**src/rtl/pc_next_unit.sv**
```systemverilog
// Program-counter sequencer: holds the fetch PC, applies EX-stage redirects and raises a one-cycle flush.
// Optional macro PC_MISALIGN_TRAP_EN: misaligned redirect targets trap instead of being word-aligned.
module pc_next_unit #(
  parameter int unsigned      XLEN     = 32,
  parameter logic [XLEN-1:0]  RESET_PC = '0
) (
  input  logic            clk,
  input  logic            reset_n,
  input  logic            stall,
  input  logic            branch,
  input  logic            zero,
  input  logic            jump,
  input  logic [XLEN-1:0] ex_pc,
  input  logic [XLEN-1:0] imm,
  output logic [XLEN-1:0] pc,
  output logic [XLEN-1:0] pc_plus4,
  output logic            flush,
  output logic            taken,
  output logic            misalign
);

  typedef enum logic [1:0] {
    RUN   = 2'd0,
    FLUSH = 2'd1
`ifdef PC_MISALIGN_TRAP_EN
    ,
    TRAP  = 2'd2
`endif
  } state_t;

  state_t          state_q, state_d;
  logic [XLEN-1:0] pc_q, pc_d;
  logic [XLEN-1:0] tgt;
  logic            take;
  logic            flush_q, flush_d;
  logic            misalign_d;

  assign tgt      = ex_pc + imm;
  assign take     = jump | (branch & zero);
  assign pc       = pc_q;
  assign pc_plus4 = pc_q + XLEN'(4);
  assign flush    = flush_q;

  // Next-state, next-PC and registered-pulse selection
  always_comb begin
    state_d    = state_q;
    pc_d       = pc_q;
    flush_d    = 1'b0;
    misalign_d = 1'b0;
    taken      = 1'b0;
    case (state_q)
      RUN: begin
        taken = take;
        if (take) begin
`ifdef PC_MISALIGN_TRAP_EN
          flush_d = 1'b1;
          if (tgt[1:0] != 2'b00) begin
            misalign_d = 1'b1;
            state_d    = TRAP;
          end else begin
            pc_d    = tgt;
            state_d = FLUSH;
          end
`else
          pc_d    = {tgt[XLEN-1:2], 2'b00};
          flush_d = 1'b1;
          state_d = FLUSH;
`endif
        end else if (!stall) begin
          pc_d = pc_plus4;
        end
      end
      // Decision inputs here belong to a squashed instruction
      FLUSH: begin
        state_d = RUN;
        if (!stall) pc_d = pc_plus4;
      end
`ifdef PC_MISALIGN_TRAP_EN
      TRAP: begin
        state_d = TRAP;
      end
`endif
      default: begin
        state_d = RUN;
      end
    endcase
  end

  always_ff @(posedge clk or negedge reset_n) begin
    if (!reset_n) begin
      state_q <= RUN;
      pc_q    <= RESET_PC;
      flush_q <= 1'b0;
    end else begin
      state_q <= state_d;
      pc_q    <= pc_d;
      flush_q <= flush_d;
    end
  end

`ifdef PC_MISALIGN_TRAP_EN
  logic misalign_q;

  always_ff @(posedge clk or negedge reset_n) begin
    if (!reset_n) misalign_q <= 1'b0;
    else          misalign_q <= misalign_d;
  end

  assign misalign = misalign_q;
`else
  logic unused_misalign;
  assign unused_misalign = misalign_d;
  assign misalign        = 1'b0;
`endif

endmodule
```
**config.mk**
```make
export PLATFORM = ihp-sg13g2
export DESIGN_NAME = pc_next_unit
export DESIGN_NICKNAME = d
export VERILOG_FILES = /design/src/rtl/pc_next_unit.sv
export SDC_FILE = /design/constraint.sdc
export NUM_CORES = 1
export LEC_CHECK = 0
export BUFFER_PORTS_ARGS = -buffer_cell sg13g2_buf_2
export CAP_MARGIN = 40
export CORE_MARGIN = 22
export CORE_UTILIZATION = 50
export CTS_CLUSTER_DIAMETER = 80
export DETAILED_ROUTE_END_ITERATION = 7
export GPL_ROUTABILITY_DRIVEN = 0
export PLACE_DENSITY = 0.88
export SYNTH_ARGS = -nofsm -noshare
export SYNTH_HDL_FRONTEND = slang
export SYNTH_SLANG_ARGS = --single-unit
export TNS_END_PERCENT = 100
```
**constraint.sdc**
```tcl
create_clock -name clk -period 2.3 [get_ports clk]
set_input_delay 0.345 -clock clk [delete_from_list [all_inputs] [get_ports clk]]
set_output_delay 0.345 -clock clk [all_outputs]
set_load 0.02 [all_outputs]
```
== Word-level counts from Yosys, hierarchy flattened ==
Index checks and enable logic that the tools add are counted.

* Input bits: 70
* Register bits after elaboration: 35
* Output and inout bits: 67

* Reduce and logical (&&, ||, !) cells: 2
* Bitwise gates (word level): 2
* Add/sub/neg operators: 2
* Eq/ne operators: 2
* Muxes and demuxes: 8

{| class="wikitable"
|+ Operator list
! cell !! number
|-
| $mux 32 || 2
|-
| $pmux 32 s2 || 1
|-
| $add 32x3->32 const B || 1
|-
| $add 32x32->32 || 1
|-
| $mux 2 || 2
|-
| $mux 1 || 3
|-
| $eq 2x1->1 const B || 1
|-
| $logic_not 2->1 || 1
|-
| $ne 2x2->1 const B || 1
|-
| $reduce_bool 2->1 || 1
|-
| $and 1x1->1 || 1
|-
| $or 1x1->1 || 1
|}

== Logic depth before layout (Yosys ltp) ==
Gate-level depths: netlist (run 1).

* Word-level depth: 4
* Depth in mapped cells: 14

== Worst setup path before layout (run 1) ==
OpenSTA, ideal clock, no wires.

* Path kind: register to output
* Start: reg pc_q[2], in the netlist pc[2]
* End: out pc_plus4[31]
* Slack: 0.162 ns
* Buffers on the path: 3
* Required time: 1.955 ns
* Cell stages (with the launch flop): 12
* Arrival: 1.793 ns
* Cell sequence: dfrbpq_1 buf_8 and4_1 buf_2 nand3_1 nor2_2 and4_1 and4_1 and2_2 buf_8 nand4_1 xnor2_1

* Cells in the longest elaborated chain, start to end: 1

{| class="wikitable"
|+ Ends and longest elaborated chain
! item !! RTL line !! source
|-
| from (decl) || 32 || <nowiki>logic [XLEN-1:0] pc_q, pc_d;</nowiki>
|-
| from (signal assigned) || 96 || <nowiki>pc_q <= pc_d;</nowiki>
|-
| $add 32x3->32 || 41 || <nowiki>assign pc_plus4 = pc_q + XLEN'(4);</nowiki>
|-
| to (decl) || 16 || <nowiki>output logic [XLEN-1:0] pc_plus4,</nowiki>
|}

Every way passes these cells.

== Worst setup path in the final report (run 1) ==
* Start: reg pc_q[5], in the netlist pc[5]
* End: out pc_plus4[31]

The elaborated chain is that of the path after synthesis.

==> reports/qor.yml, run 1 <==
global_route:
  grt_pass1_vias: 3850
  grt_start_max_net_pins: 9
  grt_usage: 0.0844
  grt_remaining_overflow: 0
  antenna_found_initial: 0
  grt_first_pass_wirelength_um: 24700
routing:
  via_per_inst: 5.92
  routed_wl_um: 16100
  drtPass1Iterations: 4
  antenna_left: 0
  via_count: 3999
  drc: 0
  wl_per_cell_um: 23.9
  drt_iter0_drc: 286
critical_path:
  arrival_ns: 1.80
  slowest_delay_ns: 0.22
  crit_slowest_cell: "and4_2"
  critPathTopFamily: "simple AND/OR/NAND/NOR gates"
  cpMostUsedCell: "and4_1"
  worstSetupPathType: "register to output port"
  end_kind: "output port"
  worst-path-buf-inv: 1
  worstPathCellList: "and4_1 -> nand3_1 -> nor2_2 -> and4_2 -> and4_1 -> and2_2 -> nand4_1 -> xnor2_1 -> buf_2"
  crit_start: "pc[5]"
  required_ns: 1.96
  r2r_start: "pc[5]"
  reg2reg_setup_slack_ns: 0.45
  crit_path_start_kind: "register"
  cp_max_fo: 4
floorplanning:
  fp.dieW_um: 159
  initial_core_util: 0.509
  die_area_um2: 25300
  core_um2: 13000
  taps: 0
  rows: 30
  io_pins: 137
  die_h_um: 159
clocking:
  numClockSinks: 32
  clock-root-buffer: "buf_4"
  postCtsHoldBufs: 0
  clk_latency_ns: 0.23
  clockBufferDepth: 2
  clk_pin_slew_ns: 0.04
  cts_made_buffers: 9
  cts_tree: "built"
  h-tree-depth: 3
logic_synthesis:
  synth-simple-area-share: 0.285
  synth_compound_area_frac: 0.165
  synthCells: 526
  syn_avg_cell_area_um2: 12.6
  synthXorXnorAreaFrac: 0.250
  ys_ff_latch: 32
  synth_comb_area_leader: "simple AND/OR/NAND/NOR gates"
  synth_mux_area_frac: 0.00548
  synthesis.area_um2: 6620
  ys_types: 34
  yosysSeqAreaShare: 0.237
  synth_warnings: 1
power:
  p_leak_nw: 354
  power_density_nw_per_um2: 311
  ir_worst_vdd_mv: 5.77
  totalPowerFinal_mw: 2.49
sta:
  fanout_violations: 0
  worst_slew_pin_slew_ns: 0.249
  skew_ns: 0.00569
  fin_crit_sh: 0.934
  maxSlewHeadroom: 0.901
  max_freq_mhz: 465
  setup_viol: 0
  setup_ws_ns: 0.151
  final.min_clock_period_ns: 2.15
  slew_violations: 0
  final_hold_viol_count: 0
final_layout:
  final_cell_area_um2: 7990
  drive_gt1_frac: 0.229
  layout_commonest_cell: "buf_2"
  antenna_cells: 0
  nNetsFinal: 748
  syn2layout_area_growth_pct: 20.6
  layout_common_cells: "buf_2 (133), xnor2_1 (78), nor2_1 (68), nand2_1 (53), a21oi_1 (40)"
  fill_cells: 727
run:
  drv_cap: 0
placed_design:
  numPortBuffers: 131
  place_area_um2: 7720
  dp_hpwl_um: 13600
  pre_cts_slack_ns: 0.0440
worst_hold_path:
  hold_path.class: "primary input to asynchronous set/reset pin"
status:
  status: "finished clean"
-- per-stage QoR --
stage | utilization | setup TNS (ns) | instances | hold WS, ns
floorplan | - | 0 | 530 | 0.410
global placement | 0.593 | 0 | 650 | 0.386
detailed placement | 0.593 | 0 | 650 | 0.391
CTS | 0.605 | 0 | 662 | 0.306
global route | 0.614 | -0.0122 | 676 | 0.294
finish | 0.614 | 0 | 676 | 0.312
-- sequential cells by signal, summed over array words and instances, names as in the netlist --
register	count
pc	30
state_q	1
flush	1
-- report_power, final --
part           internal (mW)  switching, mW
Clock                  0.143          0.134
Combinational          0.482          0.625
Sequential             0.959          0.144
Total                   1.58          0.903
-- worst paths after layout --
check,to,depth (start not counted)
max in group asynchronous,pc[12],3
min in group clk,pc[7],2
setup reg to reg,pc[31],11
setup / recovery,pc_plus4[31],9
hold / removal,pc[31],1
hold reg to reg,pc[7],2
-- repair_timing --
| action | CTS | global route |
|---|---|---|
| setup buffers | 3 | 14 |
| setup endpoints to repair | 5 | 8 |
| resized for setup | 0 | 9 |
| pin swaps | 2 | 4 |
-- synth_stat cells, drive strengths merged --
library cell,count,area [µm²]
a21o,13,165
nand3b,2,25.4
xor2,36,523
nor3,11,99.8
mux2,2,36.3
inv,19,103
nand2b,6,54.4
nor2,71,523
dfrbpq,32,1570
nand4,9,98.0
nand2,53,385
and3,8,102
or3,4,50.8
nor4,2,32.7
o21ai,37,336
a21oi,40,363
or2,6,54.4
tielo,1,7.26
a22oi,8,86.8
or4,1,14.5
buf,31,270
nor2b,8,76.2
and4,5,72.6
and2,14,129
nand3,19,172
xnor2,78,1130
a221oi,10,145
-- worst register-to-register path, delay by kind of cell, from the launching register on --
| kind | cells | stage delay (ns) |
|---|---|---|
| AO/OA/AOI/OAI | 1 | 0.08 |
| XOR/XNOR | 1 | 0.13 |
| flip-flops | 1 | 0.21 |
| AND/OR/NAND/NOR | 9 | 1.29 |
-- layout make-up --
cell class / instances / area [µm²] / share of cell area
Clock buffer: 9 / 131 / 0.0163
Inverter: 19 / 103 / 0.0129
Multi-Input combinational cell: 443 / 4680 / 0.586
Sequential cell: 32 / 1580 / 0.197
Tie cell: 5 / 36.3 / 0.00454
Timing Repair Buffer: 168 / 1460 / 0.183
-- per-layer routing --
metal | share of wire | wire length (µm) | track usage
Metal2 | 0.56 | 9020 | 0.231
Metal3 | 0.40 | 6430 | 0.118
Metal4 | 0.043 | 693 | 0.00214
Metal5 | 0 | 0 | 0
-- logic make-up (layout without fill, tap and decap cells) --
logic type                after synthesis  count (layout)
buffers and inverters                  50             196
DFF                                    32              32
other                                   1               5
xor gates and xnor gates              114             114
muxes                                   2               2
AOI/OAI and AO/OA                     108             108
and+or+nand+nor                       219             219
(Power assumes the default switching activity.)
==> run 2: changes to the inputs <==
--- a/config.mk
+++ b/config.mk
@@ -5,14 +5,14 @@
 export SDC_FILE = /design/constraint.sdc
 export NUM_CORES = 1
 export LEC_CHECK = 0
-export BUFFER_PORTS_ARGS = -buffer_cell sg13g2_buf_2
 export CAP_MARGIN = 40
 export CORE_MARGIN = 22
 export CORE_UTILIZATION = 50
 export CTS_CLUSTER_DIAMETER = 80
 export DETAILED_ROUTE_END_ITERATION = 7
+export DONT_BUFFER_PORTS = 1
 export GPL_ROUTABILITY_DRIVEN = 0
-export PLACE_DENSITY = 0.88
+export PLACE_DENSITY = 0.75
 export SYNTH_ARGS = -nofsm -noshare
 export SYNTH_HDL_FRONTEND = slang
 export SYNTH_SLANG_ARGS = --single-unit
==> reports/qor.yml, run 2 (same netlist as run 1, synthesis figures left out) <==
critical_path:
  cpMostUsedCell: "and4_2"  # was and4_1
  critPathTopFamily: "simple AND/OR/NAND/NOR gates"  # unchanged
  slowest_delay_ns: 0.23  # was 0.22 ns
  end_kind: "output port"  # unchanged
  worst-path-buf-inv: 1  # unchanged
  reg2reg_setup_slack_ns: 0.34  # was 0.45 ns
  critical_path_depth: 9  # unchanged
  endpoint: "pc_plus4[31]"  # unchanged
  r2r_end: "pc[31]"  # unchanged
  r2r_start: "pc[3]"  # was pc[5]
  reg2regPathDepth: 12  # was 11
  worstSetupPathType: "register to output port"  # unchanged
  arrival_ns: 1.85  # was 1.80 ns
  crit_start: "pc[3]"  # was pc[5]
  crit_path_start_kind: "register"  # unchanged
  cp_max_fo: 5  # was 4
  crit_slowest_cell: "and4_2"  # unchanged
  required_ns: 1.96  # about the same
  worstPathCellList: "and4_2 -> nand3_1 -> nor2_2 -> and4_2 -> and4_1 -> and2_2 -> nand4_1 -> xnor2_1 -> buf_2"  # was and4_1 -> nand3_1 -> nor2_2 -> and4_2 -> and4_1 -> and2_2 -> nand4_1 -> xnor2_1 -> buf_2
worst_hold_path:
  hold_path.class: "primary input to asynchronous set/reset pin"  # unchanged
clocking:
  cts_tree: "built"  # unchanged
  clockBufferDepth: 2  # unchanged
  cts_made_buffers: 9  # unchanged
  clock-root-buffer: "buf_4"  # unchanged
  clk_pin_slew_ns: 0.04  # about the same
  h-tree-depth: 3  # unchanged
  clk_latency_ns: 0.22  # was 0.23 ns
  numClockSinks: 32  # unchanged
sta:
  setup_viol: 0  # unchanged
  slew_violations: 0  # unchanged
  fin_crit_sh: 0.956  # was 0.934
  rsz0062_at_grt: "true"
  final.min_clock_period_ns: 2.20  # was 2.15 ns
  max_freq_mhz: 455  # was 465 MHz
  skew_ns: 0.00432  # was 0.00569 ns
  final_hold_viol_count: 0  # unchanged
  maxSlewHeadroom: 0.885  # was 0.901
  worst_slew_pin_slew_ns: 0.289  # was 0.249 ns
  fanout_violations: 0  # unchanged
power:
  ir_worst_vdd_mv: 6.36  # was 5.77 mV
  p_leak_nw: 408  # was 354 nW
  totalPowerFinal_mw: 2.20  # was 2.49 mW
  power_density_nw_per_um2: 322  # was 311 nW/µm²
global_route:
  use_metal2: 0.213  # was 0.231
  metal3_usage: 0.116  # was 0.118
  grt_start_max_net_pins: 33  # was 9
  grt_pass1_vias: 3432  # was 3850
  antenna_found_initial: 0  # unchanged
  grt_busiest_layer: "Metal2"  # unchanged
  grt_util_metal4: 0.00125  # was 0.00214
  grt_usage: 0.0794  # was 0.0844
  grt_remaining_overflow: 0  # unchanged
  grt_first_pass_wirelength_um: 23100  # was 24700 µm
placed_design:
  place_area_um2: 6630  # was 7720 µm²
  numPortBuffers: 0  # was 131
  dp_hpwl_um: 12800  # was 13600 µm
run:
  drv_cap: 0  # unchanged
final_layout:
  nNetsFinal: 623  # was 748
  layout_commonest_cell: "xnor2_1"  # was buf_2
  fill_cells: 795  # was 727
  final_cell_area_um2: 6840  # was 7990 µm²
  drive_gt1_frac: 0.0363  # was 0.229
  largest_reg_flops: 30  # unchanged
  syn2layout_area_growth_pct: 3.23  # was 20.6%
  post-route-util: 0.526  # was 0.614
  antenna_cells: 0  # unchanged
  layout_common_cells: "xnor2_1 (78), nor2_1 (68), nand2_1 (53), buf_1 (41), a21oi_1 (40)"  # was buf_2 (133), xnor2_1 (78), nor2_1 (68), nand2_1 (53), a21oi_1 (40)
floorplanning:
  taps: 0  # unchanged
  fp.dieW_um: 159  # unchanged
  rows: 30  # unchanged
  die_area_um2: 25300  # unchanged
  initial_core_util: 0.509  # unchanged
  die_h_um: 159  # unchanged
  io_pins: 137  # unchanged
  core_um2: 13000  # unchanged
routing:
  wl_per_cell_um: 27.1  # was 23.9 µm
  routed_wl_um: 14900  # was 16100 µm
  via_count: 3523  # was 3999
  antenna_left: 0  # unchanged
  via_per_inst: 6.39  # was 5.92
  drtPass1Iterations: 5  # was 4
  drt_iter0_drc: 156  # was 286
  drc: 0  # unchanged
status:
  status: "finished clean"  # unchanged
[run 2: changes by cell type in the layout (fill, tap and decap cells not counted), sizes merged]
cell and change:
buf -125
[run 2: what timing repair did]
action / in CTS / in global routing
hold buffers: 0 / 0
pin swaps: 1 / 5
endpoints found under the setup margin: 1 / 5
gates resized for setup: 0 / 4
gates cloned: 0 / 0
setup buffers: 1 / 8
[run 2: cell type report]
cell class                      instances  area [µm²]  area share
Multi-Input combinational cell        443        4680       0.685
Sequential cell                        32        1570       0.229
Timing Repair Buffer                   43         316      0.0462
Clock buffer                            9         131      0.0191
Inverter                               19         103      0.0151
Tie cell                                5        36.3     0.00531
[run 2: through the flow]
stage / hold WS [ns] / TNS, ns / cells / worst slack, ns
after CTS: 0.232 / 0 / 543 / 0.0110
after floorplan: 0.410 / 0 / 530 / 0.162
after global placement: 0.442 / 0 / 533 / 0.128
final: 0.226 / 0 / 551 / 0.102
after detailed placement: 0.451 / 0 / 533 / 0.0384
after global routing: 0.220 / -0.0734 / 551 / -0.0495
[run 2: how the worst min path moves through the flow]
| stage | slack (ns) | startpoint | depth (start not counted) | to |
|---|---|---|---|---|
| 4_1_cts | 0.23 | reset_n | 0 | pc[31] |
| 3_3_place_gp | 0.44 | pc[10] | 4 | pc[13] |
| 3_5_place_dp | 0.45 | pc[10] | 4 | pc[13] |
| 2_1_floorplan | 0.41 | pc[7] | 2 | pc[7] |
| 5_1_grt | 0.22 | reset_n | 0 | pc[31] |
| 6_report | 0.23 | reset_n | 0 | pc[31] |
[run 2: where the power goes]
group | internal, mW | total (mW) | switching (mW)
Clock | 0.143 | 0.268 | 0.125
Combinational | 0.311 | 0.864 | 0.553
Sequential | 0.952 | 1.07 | 0.121
[run 2: worst register-to-register path, delay by kind of cell (launching register included)]
kind | cells | stage delay [ns]
and+or+nand+nor | 9 | 1.32
buffers and inverters | 1 | 0.12
DFF | 1 | 0.19
AOI/OAI and AO/OA | 1 | 0.08
xor gates and xnor gates | 1 | 0.11
[run 2: layer usage]
metal   part of all wire  wire length, µm
Metal5                 0                0
Metal4             0.031              470
Metal3              0.42             6280
Metal2              0.55             8180
==> run 3: changes to the inputs <==
--- a/config.mk
+++ b/config.mk
@@ -12,7 +12,8 @@
 export DETAILED_ROUTE_END_ITERATION = 7
 export DONT_BUFFER_PORTS = 1
 export GPL_ROUTABILITY_DRIVEN = 0
-export PLACE_DENSITY = 0.75
+export MAX_ROUTING_LAYER = Metal4
+export PLACE_DENSITY = 0.65
 export SYNTH_ARGS = -nofsm -noshare
 export SYNTH_HDL_FRONTEND = slang
 export SYNTH_SLANG_ARGS = --single-unit
==> reports/qor.yml, run 3 (same netlist as run 1, synthesis figures left out) <==
status:
  status: "finished clean"  # unchanged
final_layout:
  drive_gt1_frac: 0.0407  # was 0.0363
  nNetsFinal: 613  # was 623
  post-route-util: 0.520  # was 0.526
  layout_common_cells: "xnor2_1 (78), nor2_1 (68), nand2_1 (53), a21oi_1 (40), o21ai_1 (37)"  # was xnor2_1 (78), nor2_1 (68), nand2_1 (53), buf_1 (41), a21oi_1 (40)
  fin_cells: 541  # was 551
  multi_input_area_um2: 4690  # was 4680 µm²
  layout_commonest_cell: "xnor2_1"  # unchanged
  antenna_cells: 0  # unchanged
  largest_reg_flops: 30  # unchanged
  seqCellArea_um2: 1570  # unchanged
  syn2layout_area_growth_pct: 2.19  # was 3.23%
  fill_cells: 826  # was 795
  final_cell_area_um2: 6770  # was 6840 µm²
sta:
  skew_ns: 0.00432  # about the same
  fin_crit_sh: 0.965  # was 0.956
  worst_slew_pin_slew_ns: 0.273  # was 0.289 ns
  setup_ws_ns: 0.0802  # was 0.102 ns
  max_freq_mhz: 450  # was 455 MHz
  maxSlewHeadroom: 0.891  # was 0.885
  rsz0062_at_grt: "true"  # unchanged
  fanout_violations: 0  # unchanged
  final.min_clock_period_ns: 2.22  # was 2.20 ns
  final_hold_viol_count: 0  # unchanged
  setup_viol: 0  # unchanged
  slew_violations: 0  # unchanged
clocking:
  clock-root-buffer: "buf_4"  # unchanged
  clk_latency_ns: 0.22  # about the same
  cts_made_buffers: 9  # unchanged
  clk_pin_slew_ns: 0.04  # about the same
  h-tree-depth: 3  # unchanged
  cts_tree: "built"  # unchanged
  postCtsHoldBufs: 0  # unchanged
  clockBufferDepth: 2  # unchanged
  numClockSinks: 32  # unchanged
global_route:
  grt_usage: 0.109  # was 0.0794
  grt_remaining_overflow: 0  # unchanged
  antenna_found_initial: 0  # unchanged
  grt_start_max_net_pins: 33  # unchanged
  grt_pass1_vias: 3498  # was 3432
  grt_first_pass_wirelength_um: 23000  # was 23100 µm
floorplanning:
  initial_core_util: 0.509  # unchanged
  core_um2: 13000  # unchanged
  taps: 0  # unchanged
  rows: 30  # unchanged
  fp.dieW_um: 159  # unchanged
  die_h_um: 159  # unchanged
  io_pins: 137  # unchanged
  die_area_um2: 25300  # unchanged
critical_path:
  required_ns: 1.96  # about the same
  worstSetupPathType: "register to output port"  # unchanged
  slowest_delay_ns: 0.24  # was 0.23 ns
  cp_max_fo: 5  # unchanged
  end_kind: "output port"  # unchanged
  cpMostUsedCell: "and4_2"  # unchanged
  worst-path-buf-inv: 1  # unchanged
  crit_slowest_cell: "and4_2"  # unchanged
  critPathTopFamily: "simple AND/OR/NAND/NOR gates"  # unchanged
  crit_path_start_kind: "register"  # unchanged
  arrival_ns: 1.87  # was 1.85 ns
  worstPathCellList: "and4_2 -> nand3_1 -> nor2_2 -> and4_2 -> and4_1 -> and2_2 -> nand4_1 -> xnor2_1 -> buf_2"  # unchanged
placed_design:
  dp.cells: 528  # was 533
  place_area_um2: 6600  # was 6630 µm²
  dp_hpwl_um: 12300  # was 12800 µm
  pre_cts_slack_ns: 0.107  # was 0.0384 ns
  numPortBuffers: 0  # unchanged
routing:
  antenna_left: 0  # unchanged
  wl_metal2_um: 7740  # was 8180 µm
  drt_iter0_drc: 125  # was 156
  wl_per_cell_um: 27.1  # about the same
  via_count: 3465  # was 3523
  routed_wl_um: 14700  # was 14900 µm
  dr_wl_metal3_um: 6600  # was 6280 µm
  drc: 0  # unchanged
  via_per_inst: 6.40  # was 6.39
  drtPass1Iterations: 4  # was 5
  wl_metal4_um: 341  # was 470 µm
power:
  p_sw_uw: 797  # was 799 µW
  clockPowerShare: 0.124  # was 0.121
  ir_worst_vdd_mv: 4.05  # was 6.36 mV
  p_sw_frac: 0.363  # was 0.362
  p_leak_nw: 405  # was 408 nW
  power_density_nw_per_um2: 325  # was 322 nW/µm²
  pwr-share-comb: 0.380  # was 0.392
  seq_power_share: 0.496  # was 0.487
  p_int_mw: 1.40  # was 1.41 mW
run:
  drv_cap: 0  # unchanged
worst_hold_path:
  hold_path.class: "primary input to asynchronous set/reset pin"  # unchanged
run 3: repair_timing:
item | CTS | global route
pin swaps | 2 | 4
cloned | 0 | 0
resized for setup | 0 | 6
endpoints found under the hold margin | 0 | 0
setup buffers | 1 | 3
setup endpoints to repair | 1 | 6
run 3: path summary, 6_finish.rpt:
check | slack (ns) | endpoint | depth (start not counted) | start
min in group clk | 0.30 | pc[16] | 3 | stall
max in group asynchronous | 2.04 | pc[22] | 0 | reset_n
max | 0.08 | pc_plus4[31] | 9 | pc[5]
max reg2reg | 0.37 | pc[22] | 12 | pc[5]
min reg2reg | 0.43 | state_q[0] | 2 | state_q[0]
min | 0.22 | pc[31] | 0 | reset_n
run 3: power by group through the flow:
stage                     registers [mW]  clock network, mW  logic (mW)
after CTS                           1.09              0.277       0.844
after detailed placement            1.10                  0       0.838
after global routing                1.11              0.295       0.920
after floorplan                     1.16                  0       0.603
final                               1.09              0.272       0.836
after global placement              1.09                  0       0.834
run 3: through the flow:
stage          hold WS, ns  setup TNS, ns  power [mW]
4_1_cts              0.233              0        2.21
2_1_floorplan        0.410              0        1.76
5_1_grt              0.215         -0.146        2.32
3_5_place_dp         0.420              0        1.94
3_3_place_gp         0.421              0        1.93
6_report             0.224              0        2.20
run 3: area by class of cell:
class / count / area share
inverters: 19 / 0.0153
tie cells: 5 / 0.00536
repair buffers: 33 / 0.0362
flip-flops and latches: 32 / 0.232
multi-input cells: 443 / 0.692
clock buffers: 9 / 0.0193
run 3: routing by layer:
metal   part of all wire  vias to the layer above  global-route usage
Metal1                 -                     1812                   -
Metal2              0.53                     1587               0.195
Metal3              0.45                       66               0.125
Metal4             0.023                        0             0.00178
Metal5                 0                        -                   -
